==> src/rtl/wb_init_pkg.sv <==
// Shared types and bus geometry for the Wishbone initiator family.
package wb_init_pkg;

  localparam int unsigned WB_DW   = 32;
  localparam int unsigned WB_SELW = 4;
  localparam int unsigned WB_AW   = 32;

  typedef enum logic [1:0] {
    StIdle,
    StBus,
    StResp
  } wb_state_e;

endpackage

==> src/rtl/wb_init_timeout.sv <==
// Loadable up-counter with clear and enable; flags when the count equals a limit.
module wb_init_timeout #(
  parameter int unsigned W = 16
) (
  input  logic         clk,
  input  logic         rst_n,
  input  logic         clr,
  input  logic         load,
  input  logic [W-1:0] load_val,
  input  logic         en,
  input  logic [W-1:0] limit,
  output logic         expired
);

  logic [W-1:0] count_q;

  // Clear has priority over load, load over increment.
  always_ff @(posedge clk or negedge rst_n) begin
    if (!rst_n) begin
      count_q <= '0;
    end else if (clr) begin
      count_q <= '0;
    end else if (load) begin
      count_q <= load_val;
    end else if (en) begin
      count_q <= count_q + W'(1);
    end
  end

  assign expired = (count_q == limit);

endmodule

==> src/rtl/wb_sram_initiator.sv <==
// Wishbone classic single-beat master: one command in, one bus cycle, one response out.
module wb_sram_initiator
  import wb_init_pkg::*;
#(
  parameter int unsigned AW      = 9,
  parameter int unsigned TIMEOUT = 16,
  parameter int unsigned CNT_W   = 16
) (
  input  logic               wb_clk_i,
  input  logic               wb_rst_n_i,
  input  logic               cmd_valid_i,
  output logic               cmd_ready_o,
  input  logic               cmd_we_i,
  input  logic [AW-1:0]      cmd_adr_i,
  input  logic [WB_DW-1:0]   cmd_dat_i,
  input  logic [WB_SELW-1:0] cmd_sel_i,
  output logic               rsp_valid_o,
  input  logic               rsp_ready_i,
  output logic [WB_DW-1:0]   rsp_dat_o,
  output logic               rsp_err_o,
  output logic               wbm_cyc_o,
  output logic               wbm_stb_o,
  output logic               wbm_we_o,
  output logic [WB_AW-1:0]   wbm_adr_o,
  output logic [WB_DW-1:0]   wbm_dat_o,
  output logic [WB_SELW-1:0] wbm_sel_o,
  input  logic [WB_DW-1:0]   wbm_dat_i,
  input  logic               wbm_ack_i,
  output logic               busy_o,
  output logic [CNT_W-1:0]   txn_cnt_o
);

  // Counter only needs to reach TIMEOUT-1.
  localparam int unsigned    TO_W     = (TIMEOUT < 2) ? 1 : $clog2(TIMEOUT);
  localparam logic [TO_W-1:0] TO_LIMIT = TO_W'(TIMEOUT - 1);
  localparam bit             TO_EN    = (TIMEOUT != 0);

  wb_state_e state_q;
  logic      accept;
  logic      to_en;
  logic      to_expired;

  assign accept = (state_q == StIdle) && cmd_valid_i && cmd_ready_o;
  assign to_en  = (state_q == StBus) && !wbm_ack_i;

  wb_init_timeout #(
    .W (TO_W)
  ) u_timeout (
    .clk      (wb_clk_i),
    .rst_n    (wb_rst_n_i),
    .clr      (accept),
    .load     (1'b0),
    .load_val ({TO_W{1'b0}}),
    .en       (to_en),
    .limit    (TO_LIMIT),
    .expired  (to_expired)
  );

  // Control FSM; every output is a register updated here.
  always_ff @(posedge wb_clk_i or negedge wb_rst_n_i) begin
    if (!wb_rst_n_i) begin
      state_q     <= StIdle;
      cmd_ready_o <= 1'b1;
      rsp_valid_o <= 1'b0;
      rsp_dat_o   <= '0;
      rsp_err_o   <= 1'b0;
      wbm_cyc_o   <= 1'b0;
      wbm_stb_o   <= 1'b0;
      wbm_we_o    <= 1'b0;
      wbm_adr_o   <= '0;
      wbm_dat_o   <= '0;
      wbm_sel_o   <= '0;
      busy_o      <= 1'b0;
      txn_cnt_o   <= '0;
    end else begin
      unique case (state_q)
        StIdle: begin
          if (accept) begin
            wbm_we_o    <= cmd_we_i;
            wbm_adr_o   <= {{(WB_AW-AW){1'b0}}, cmd_adr_i};
            wbm_dat_o   <= cmd_dat_i;
            wbm_sel_o   <= cmd_sel_i;
            wbm_cyc_o   <= 1'b1;
            wbm_stb_o   <= 1'b1;
            cmd_ready_o <= 1'b0;
            busy_o      <= 1'b1;
            state_q     <= StBus;
          end
        end
        StBus: begin
          // Ack takes precedence over a timeout firing in the same cycle.
          if (wbm_ack_i) begin
            rsp_dat_o   <= wbm_we_o ? '0 : wbm_dat_i;
            rsp_err_o   <= 1'b0;
            txn_cnt_o   <= txn_cnt_o + CNT_W'(1);
            wbm_cyc_o   <= 1'b0;
            wbm_stb_o   <= 1'b0;
            rsp_valid_o <= 1'b1;
            state_q     <= StResp;
          end else if (TO_EN && to_expired) begin
            rsp_dat_o   <= '0;
            rsp_err_o   <= 1'b1;
            wbm_cyc_o   <= 1'b0;
            wbm_stb_o   <= 1'b0;
            rsp_valid_o <= 1'b1;
            state_q     <= StResp;
          end
        end
        StResp: begin
          if (rsp_ready_i) begin
            rsp_valid_o <= 1'b0;
            cmd_ready_o <= 1'b1;
            busy_o      <= 1'b0;
            state_q     <= StIdle;
          end
        end
        default: state_q <= StIdle;
      endcase
    end
  end

endmodule

==> config.mk <==
export PLATFORM = asap7
export DESIGN_NAME = wb_sram_initiator
export DESIGN_NICKNAME = d
export VERILOG_FILES = /design/src/rtl/wb_init_pkg.sv /design/src/rtl/wb_init_timeout.sv /design/src/rtl/wb_sram_initiator.sv
export SDC_FILE = /design/constraint.sdc
export NUM_CORES = 1
export LEC_CHECK = 0
export ABC_AREA = 1
export BUFFER_PORTS_ARGS = -buffer_cell BUFx4_ASAP7_75t_R
export CORE_MARGIN = 1.2
export CORE_UTILIZATION = 47
export CORNER = BC
export CTS_CLUSTER_DIAMETER = 20
export DETAILED_ROUTE_END_ITERATION = 6
export PLACE_DENSITY = 0.78
export SYNTH_ARGS = -nofsm -noshare
export SYNTH_HDL_FRONTEND = slang
export SYNTH_SLANG_ARGS = --single-unit
==> constraint.sdc <==
# times in ps, capacitances in fF
create_clock -name wb_clk_i -period 152 [get_ports wb_clk_i]
set_input_delay 0 -clock wb_clk_i [delete_from_list [all_inputs] [get_ports wb_clk_i]]
set_output_delay 0 -clock wb_clk_i [all_outputs]
set_load 5 [all_outputs]
Word level (Yosys, flattened, before mapping)

Index checks and enable logic that the tools add are counted.

Reduce and logical (&&, ||, !) cells: 17
$add $sub $neg: 2
Eq/ne operators: 6
Mux-type cells: 23

Operators with widths:

| cell                                                 | count |
|---|---|
| two-way mux 32 bit                                   | 3 |
| adder 16 x 1 -> 16 bit (second input constant)       | 1 |
| AND reduction 3 bit                                  | 4 |
| nonzero test 2 bit                                   | 5 |
| two-way mux 1 bit                                    | 9 |
| two-way mux 2 bit                                    | 4 |
| two-way mux 4 bit                                    | 2 |
| case mux 1 bit (2 select lines)                      | 4 |
| case mux 2 bit (3 select lines)                      | 1 |
| AND reduction 2 bit                                  | 3 |
| adder 4 x 1 -> 4 bit (second input constant)         | 1 |
| equality test 4 bit (second input constant)          | 1 |
| != test 2 bit (second input constant)                | 2 |
| logical AND 1 bit                                    | 3 |
| != test 3 bit (second input constant)                | 1 |
| equality test 2 x 1 -> 1 bit (second input constant) | 1 |
| equality test 2 bit (second input constant)          | 1 |
| logical NOT 2 bit                                    | 1 |
| logical NOT 1 bit                                    | 1 |

Word-level logic and storage cells: 61
Bits of input ports: 83
Register bits: 105
Output and inout bits: 123

Logic depth before layout (Yosys ltp)

Gate-level depths: netlist of the first run.

Depth in word-level cells: 5
Depth in mapped cells: 7
Depth with buffers taken out: 6

By module

A second synthesis of the first run with hierarchy kept.

Cell total of the unflattened synthesis: 536
Area, all modules: 76.574 sq um

By module, submodules not included:

| module            | sequential area each (sq um) | area each (sq um) | times used | cells each |
|---|---|---|---|---|
| wb_sram_initiator | 38.287                       | 70.946            | 1          | 493 |
| wb_init_timeout   | 1.516                        | 5.628             | 1          | 43 |

Least setup slack after synthesis of the first run

Ideal clock, no wire load.

Kind: register -> register
Start: reg state_q[1]
End: reg txn_cnt_o[14]
Slack: -17.8 ps
Required time: 137.3 ps
Setup time: 14.7 ps
Arrival: 155.1 ps
Clock period less this slack: 169.8 ps
Stages on the path, launching flop included: 6
Buffers on the path: 1
Cell sequence: DFFASRHQNx1 NAND3x2 BUFx6f NOR2x1 AND3x1 XOR2x2

Cells in the longest elaborated chain, start to end: 2

Ends and longest elaborated chain:

| element                       | line                    | RTL |
|---|---|---|
| start: declaration            | wb_sram_initiator.sv:38 | `wb_state_e state_q;` |
| start signal: assignment      | wb_sram_initiator.sv:62 | `state_q <= StIdle;` |
| start signal: assignment      | wb_sram_initiator.sv:87 | `state_q <= StBus;` |
| start signal: assignment      | wb_sram_initiator.sv:99 | `state_q <= StResp;` |
| equality test 2 x 1 -> 1 bit  | wb_sram_initiator.sv:76 | `unique case (state_q)` |
| AND reduction 2 bit (no line) | -                       |  |
| end signal: assignment        | wb_sram_initiator.sv:95 | `txn_cnt_o <= txn_cnt_o + CNT_W'(1);` |
| end: declaration              | wb_sram_initiator.sv:30 | `output logic [CNT_W-1:0] txn_cnt_o` |

No other way between the ends.
A chain may end at the register's enable or synchronous reset.

Final worst setup path of the first run

Start: reg state_q[0]
End: reg rsp_dat_o[24]

Cells in the longest elaborated chain, start to end: 2

Ends and longest elaborated chain:

| element                       | line                    | RTL |
|---|---|---|
| equality test 2 x 1 -> 1 bit  | wb_sram_initiator.sv:76 |  |
| AND reduction 2 bit (no line) | -                       |  |
| end signal: assignment        | wb_sram_initiator.sv:93 | `rsp_dat_o <= wbm_we_o ? '0 : wbm_dat_i;` |
| end: declaration              | wb_sram_initiator.sv:19 | `output logic [WB_DW-1:0] rsp_dat_o,` |

No other way between the ends.

==> results of run 1 <==
critical path: stages (launching register included):
cell and delay (ps):
DFFASRHQNx1 54, INVx3 13, NAND2x2 19, BUFx6f 16, NOR2x2 16, BUFx6f 21
OAI21x1 11
flip-flops by register name (all words and copies together), names as in the netlist:
register           cells
txn_cnt_o             16
busy_o                 1
wbm_dat_o             32
wbm_we_o               1
rsp_dat_o             32
state_q                2
wbm_sel_o              4
wbm_stb_o              1
wbm_adr_o              9
cmd_ready_o            1
rsp_valid_o            1
u_timeout.count_q      4
rsp_err_o              1
final timing paths:
kind	from	to	cells past startpoint
worst max-delay path	state_q[0]$_DFFE_PN0P_	rsp_dat_o[24]$_DFFE_PN0P_	6
worst min-delay path	cmd_dat_i[24]	wbm_dat_o[24]$_DFFE_PN0P_	5
worst max register to register	state_q[0]$_DFFE_PN0P_	rsp_dat_o[24]$_DFFE_PN0P_	6
worst min register to register	rsp_dat_o[25]$_DFFE_PN0P_	rsp_dat_o[25]$_DFFE_PN0P_	1
max in group asynchronous	wb_rst_n_i	cmd_ready_o$_DFFE_PN1P_	5
min in group asynchronous	wb_rst_n_i	wbm_dat_o[2]$_DFFE_PN0P_	5
cell usage in the layout, fill, tap and decap left out, drive strengths merged, types with 8 or more instances in the layout:
master	instances
AND3	8
OR4	32
NOR2	70
NAND2	18
TIELO	23
BUF	520
INV	147
XOR2	12
AO21	54
DFFASRHQN	105
OAI21	37
TIEHI	105
layer usage:
metal | routed length (um) | vias up | share of wire
M7 | 0 | - | 0
M6 | 0 | 0 | 0
M5 | 127 | 0 | 0.053
M4 | 279 | 138 | 0.12
M3 | 1300 | 634 | 0.54
M2 | 688 | 3844 | 0.29
M1 | - | 2686 | -
power by group through the flow:
stage               clock network (mW)  logic (mW)  registers, mW
detailed placement                   0        3.13           1.91
global placement                     0        3.10           1.90
global route                     0.592        3.85           1.98
CTS                              0.561        3.42           1.89
floorplan                            0        2.14           1.88
finish                           0.560        3.74           1.95
final cells by class:
cell class	count	area (sq um)
fill	612	30.3
clock buffer	13	1.41
inverter	145	6.55
timing repair buffer	507	47.3
tap	94	2.74
multi-input combinational	246	28.6
sequential	105	39.8
tie	128	5.60
clock inverter	2	0.160
through the flow:
step	power, mW	area (sq um)
after floorplan	4.02	83.6
after global placement	5.00	105
after detailed placement	5.04	105
after CTS	5.87	124
after global routing	6.42	132
final	6.26	132
repair_timing:
action	4_1_cts	5_1_grt
resized for setup	45	65
setup endpoints to repair	97	106
pin swaps	16	10
hold buffers	197	48
setup buffers	11	6
gates cloned	6	8
hold endpoints to repair	162	47
kinds of logic (layout without fill, tap and decap cells):
group | after synthesis | count (layout)
compound gates | 97 | 97
other cells | 2 | 128
simple gates | 137 | 137
buf+inv | 193 | 667
flops | 105 | 105
xor+xnor | 12 | 12
==> impl_metrics.toml, run 1 <==
[clock_tree]
htree_levels = 3
clockBufferDepth = 2
clkTransAtPathRegs_ps = 23
cts_buffers = 9
cts_tree = "done"
cts_root_buffer = "BUFx4"
clkLatencyLatePin_ps = 49
cts.sink_count = 105

[synth]
synth_top_flop_cell = "DFFASRHQNx1"
synthAdderAreaFrac = 0
ys_ff_latch = 105
synthArstFlopShare = 1.00
yosysTopAreaCell = "DFFASRHQNx1"
seq_area_frac_synth = 0.511
yosysUniqueCellTypes = 31
avgSynthCellArea_sq_um = 0.143
synth_simple_gate_area_frac = 0.177
yosysMostFrequentCell = "INVx1"
synth_xor_area_frac = 0.0247
synthesis.area_sq_um = 77.9
synth_top_cell_area_share = 0.511
synth_comb_area_leader = "simple AND/OR/NAND/NOR gates"
synth_commonest_cells = "INVx1 (141), DFFASRHQNx1 (105), NOR2x1 (65)"
ys_warn_count = 1
yosys-top-cells-area = "DFFASRHQNx1 (51%), INVx1 (7.9%), NOR2x1 (7.3%), OAI21x1 (5.5%), AO21x2 (5.1%)"
postSynthCellCount = 546
synth_compound_area_frac = 0.133

[detailed_routing]
vias_per_cell = 5.89
drc = 0
final_antenna_net_count = 0
initialDrtViolationCount = 129
vias = 7302
wl_per_cell_um = 1.93
drt-total-wl_mm = 2.40
drtPass1Iterations = 4

[power]
power_switching_mw = 2.62
power_density_mw_per_mm2 = 47300
p_int_mw = 3.64
power_frac_clock = 0.089
leakagePower_nw = 72.9
seq_power_share = 0.312
ir_worst_vdd_mv = 12.5
switching_share = 0.418
pwr-share-comb = 0.598

[critical_path]
end_kind = "register"
r2r_slack_ps = -19
crit_type = "register to register"
critPathMaxFanout = 8
critical_path.startpoint_type = "register"
cp.required_ps = 187
arrival_ps = 206

[outcome]
status = "complete, but fails checks"
violations = "setup timing"

[timing]
setup_ws_ps = -18.7
setup_viol = 100
holdWs_ps = 2.79
fmax_mhz = 5860
relSlewSlack = 0.663
setup_tns_ps = -1235
finClkSkew_ps = 3.43
fin_crit_sh = 1.12
drv_slew = 0
rsz0062_at_grt = "yes"
fin_crit_ps = 171
tightest_slew_ps = 108
hold_violations = 0

[floorplanning]
die_w_um = 15.3
die_area_sq_um = 233
fp.dieH_um = 15.3
start_util = 0.480
num_io_pins = 206
rows = 47
coreArea_sq_um = 162

[grt]
use_m4 = 0.0303
grt-ovfl-total = 0
grt_use_m2 = 0.224
grt_pass1_vias = 6872
grt_use_m3 = 0.247
grt_pass1_wl_mm = 3.36
grt_max_degree = 37
track_usage = 0.112
grt-busiest-layer = "M3"

[final_layout]
n_antenna_cell = 0
drive_gt1_frac = 0.556
stdcell_count = 1240
nets = 1225
area_growth_pct = 69.6
finish.utilization = 0.814

[placement]
dpl.cell_count = 951
place.gp.congestion = 0.570
dp_hpwl_mm = 1.40
portBuffers = 182
place_ws_ps = -11.5

[job]
maxCapViolCount = 0

[hold_path]
hold_class = "primary input to register"
Note: power is estimated with default switching activity, not from simulation.
==> run 2: changes to the inputs <==
- ABC_AREA: 1 -> unset
- CORE_UTILIZATION: 47 -> 46
- PLACE_DENSITY: 0.78 -> 0.79
==> impl_metrics.toml, run 2 <==
[final_layout]
n_antenna_cell = 0
biggestRegsByFlops = "rsp_dat_o x32, wbm_dat_o x32, txn_cnt_o x16"
area_growth_pct = 74.6
finish.utilization = 0.831
drive_gt1_frac = 0.531
layout_common_cells = "BUFx2 (213), BUFx4 (191), DFFASRHQNx1 (105), TIEHIx1 (105), INVx1 (101)"
final_common_cell = "BUFx2"
nets = 1115

[synth]
avgSynthCellArea_sq_um = 0.144
yosysMostFrequentCell = "DFFASRHQNx1"
synth_top_flop_cell = "DFFASRHQNx1"
synthArstFlopShare = 1.00
yosysUniqueCellTypes = 27
yosysTopAreaCell = "DFFASRHQNx1"
synth_commonest_cells = "DFFASRHQNx1 (105), INVx1 (103), AO21x1 (81)"
seq_area_frac_synth = 0.577
synthesis.area_sq_um = 69.0
synth_top_cell_area_share = 0.577
yosys-top-cells-area = "DFFASRHQNx1 (58%), AO21x1 (10%), INVx1 (6.5%), AND2x2 (6.5%), AND3x1 (4.7%)"
ys_warn_count = 1
ys_ff_latch = 105
postSynthCellCount = 478

[grt]
grt_pass1_wl_mm = 3.37
grt-ovfl-total = 0
grt_max_degree = 35
grt_pass1_vias = 6563
track_usage = 0.125

[critical_path]
r2r_slack_ps = -36
end_kind = "register"
rr_worst_depth = 5
r2r-start = "txn_cnt_o[4]$_DFFE_PN0P_"
critPathMaxFanout = 9
timing.rr.end = "txn_cnt_o[9]$_DFFE_PN0P_"
cp.required_ps = 188
critical_path.startpoint_type = "register"
crit_type = "register to register"
arrival_ps = 224

[outcome]
violations = "setup timing"
status = "complete, but fails checks"

[detailed_routing]
m3RoutedLength_mm = 1.31
drt-m2-wl_um = 685
drc = 0
drtPass1Iterations = 4
final_antenna_net_count = 0
drt-total-wl_mm = 2.53
vias_per_cell = 6.30
initialDrtViolationCount = 139
wl_m4_um = 372
vias = 7074
wl_per_cell_um = 2.25

[clock_tree]
clkTransAtPathRegs_ps = 21
cts_tree = "done"
cts.sink_count = 105
cts_buffers = 9
clkLatencyLatePin_ps = 50
clockBufferDepth = 2
cts_root_buffer = "BUFx4"
htree_levels = 3

[timing]
fin_crit_sh = 1.24
hold_violations = 0
setup_viol = 105
rsz0062_at_grt = "yes"
drv_slew = 0
finClkSkew_ps = 4.46
fin_crit_ps = 188
tightest_slew_ps = 117
relSlewSlack = 0.636
setup_ws_ps = -36.0
fmax_mhz = 5320

[placement]
dp_hpwl_mm = 1.29
portBuffers = 182
place_ws_ps = -30.2
place.gp.congestion = 0.547

[floorplanning]
die_w_um = 14.6
start_util = 0.476
num_io_pins = 206
die_area_sq_um = 215
coreArea_sq_um = 145
fp.dieH_um = 14.6
rows = 44

[power]
ir_worst_vdd_mv = 12.0
total_power_mw = 5.76
leakagePower_nw = 69.3
power_density_mw_per_mm2 = 47800

[hold_path]
hold_path_depth = 5
hold_class = "primary input to register"
hp-start = "cmd_dat_i[13]"
holdPathEnd = "wbm_dat_o[13]$_DFFE_PN0P_"

[job]
maxCapViolCount = 0
-- run 2: changes by cell type after synthesis, moves of 13 or more --
cell	change
NAND2x1	-13
AO21x2	-39
NOR2x1	-64
INVx1	-38
AND2x2	+49
AO21x1	+66
AND3x1	+30
OR4x1	-25
OAI21x1	-30
-- run 2: critical path, cell delays in order, from the launching register on --
cell	delay, ps
DFFASRHQNx1	45
OR4x1	27
OR5x1	35
BUFx6f	20
OR3x1	24
XNOR2x2	22
-- run 2: layout make-up --
type                       instances  area [sq um]
sequential                       105          39.8
inverter                         104          4.61
clock buffer                      13          1.47
fill                             473          24.5
tie                              128          5.60
timing repair buffer             464          43.1
tap                               88          2.57
multi-input combinational        220          23.4
-- run 2: metrics by stage --
stage,hold WS [ps],cell area (sq um),setup TNS (ps),instances
2_1_floorplan,-25.8,76.1,-1434,604
3_3_place_gp,15.5,97.4,-1383,865
3_5_place_dp,15.2,97.4,-1583,865
4_1_cts,-0.674,117,-2379,1087
5_1_grt,0.0467,120,-3046,1122
6_report,1.44,120,-2903,1122
-- run 2: repair_timing --
| action | 4_1_cts | 5_1_grt |
|---|---|---|
| setup endpoints to repair | 102 | 104 |
| endpoints found under the hold margin | 182 | 29 |
| hold buffers | 182 | 29 |
| pin swaps | 14 | 16 |
| resized for setup | 71 | 26 |
| gates cloned | 13 | 2 |
| setup buffers | 14 | 8 |
-- run 2: logic make-up (layout without fill, tap and decap cells) --
kind of cell | after synthesis | after routing | share of synthesized area
other cells | 2 | 128 | 0.00127
flops | 105 | 105 | 0.577
buf+inv | 151 | 581 | 0.118
compound gates | 91 | 91 | 0.121
xor+xnor | 14 | 14 | 0.0334
simple gates | 115 | 115 | 0.150
-- run 2: worst max-delay path by stage --
| stage | startpoint | end | slack (ps) | cells after the start |
|---|---|---|---|---|
| after floorplan | txn_cnt_o[2]$_DFFE_PN0P_ | txn_cnt_o[9]$_DFFE_PN0P_ | -30 | 5 |
| after global placement | txn_cnt_o[4]$_DFFE_PN0P_ | txn_cnt_o[9]$_DFFE_PN0P_ | -28 | 5 |
| after detailed placement | txn_cnt_o[4]$_DFFE_PN0P_ | txn_cnt_o[9]$_DFFE_PN0P_ | -30 | 5 |
| after CTS | txn_cnt_o[4]$_DFFE_PN0P_ | txn_cnt_o[9]$_DFFE_PN0P_ | -34 | 5 |
| after global routing | txn_cnt_o[4]$_DFFE_PN0P_ | txn_cnt_o[9]$_DFFE_PN0P_ | -39 | 5 |
| final | txn_cnt_o[4]$_DFFE_PN0P_ | txn_cnt_o[9]$_DFFE_PN0P_ | -36 | 5 |
-- run 2: layer usage --
metal,global-route usage,part of all wire,vias up
M1,-,-,2427
M2,0.232,0.27,3692
M3,0.280,0.52,790
M4,0.0558,0.15,165
M5,0.0414,0.063,0
M6,0,0,0
M7,0,0,-
-- run 2: where the power goes --
group	total (mW)	leakage [nW]	switching, mW	internal, mW
clock network	0.556	1.15	0.323	0.233
logic	3.50	56.4	1.79	1.71
registers	1.70	11.7	0.171	1.52
total	5.76	69.3	2.29	3.47
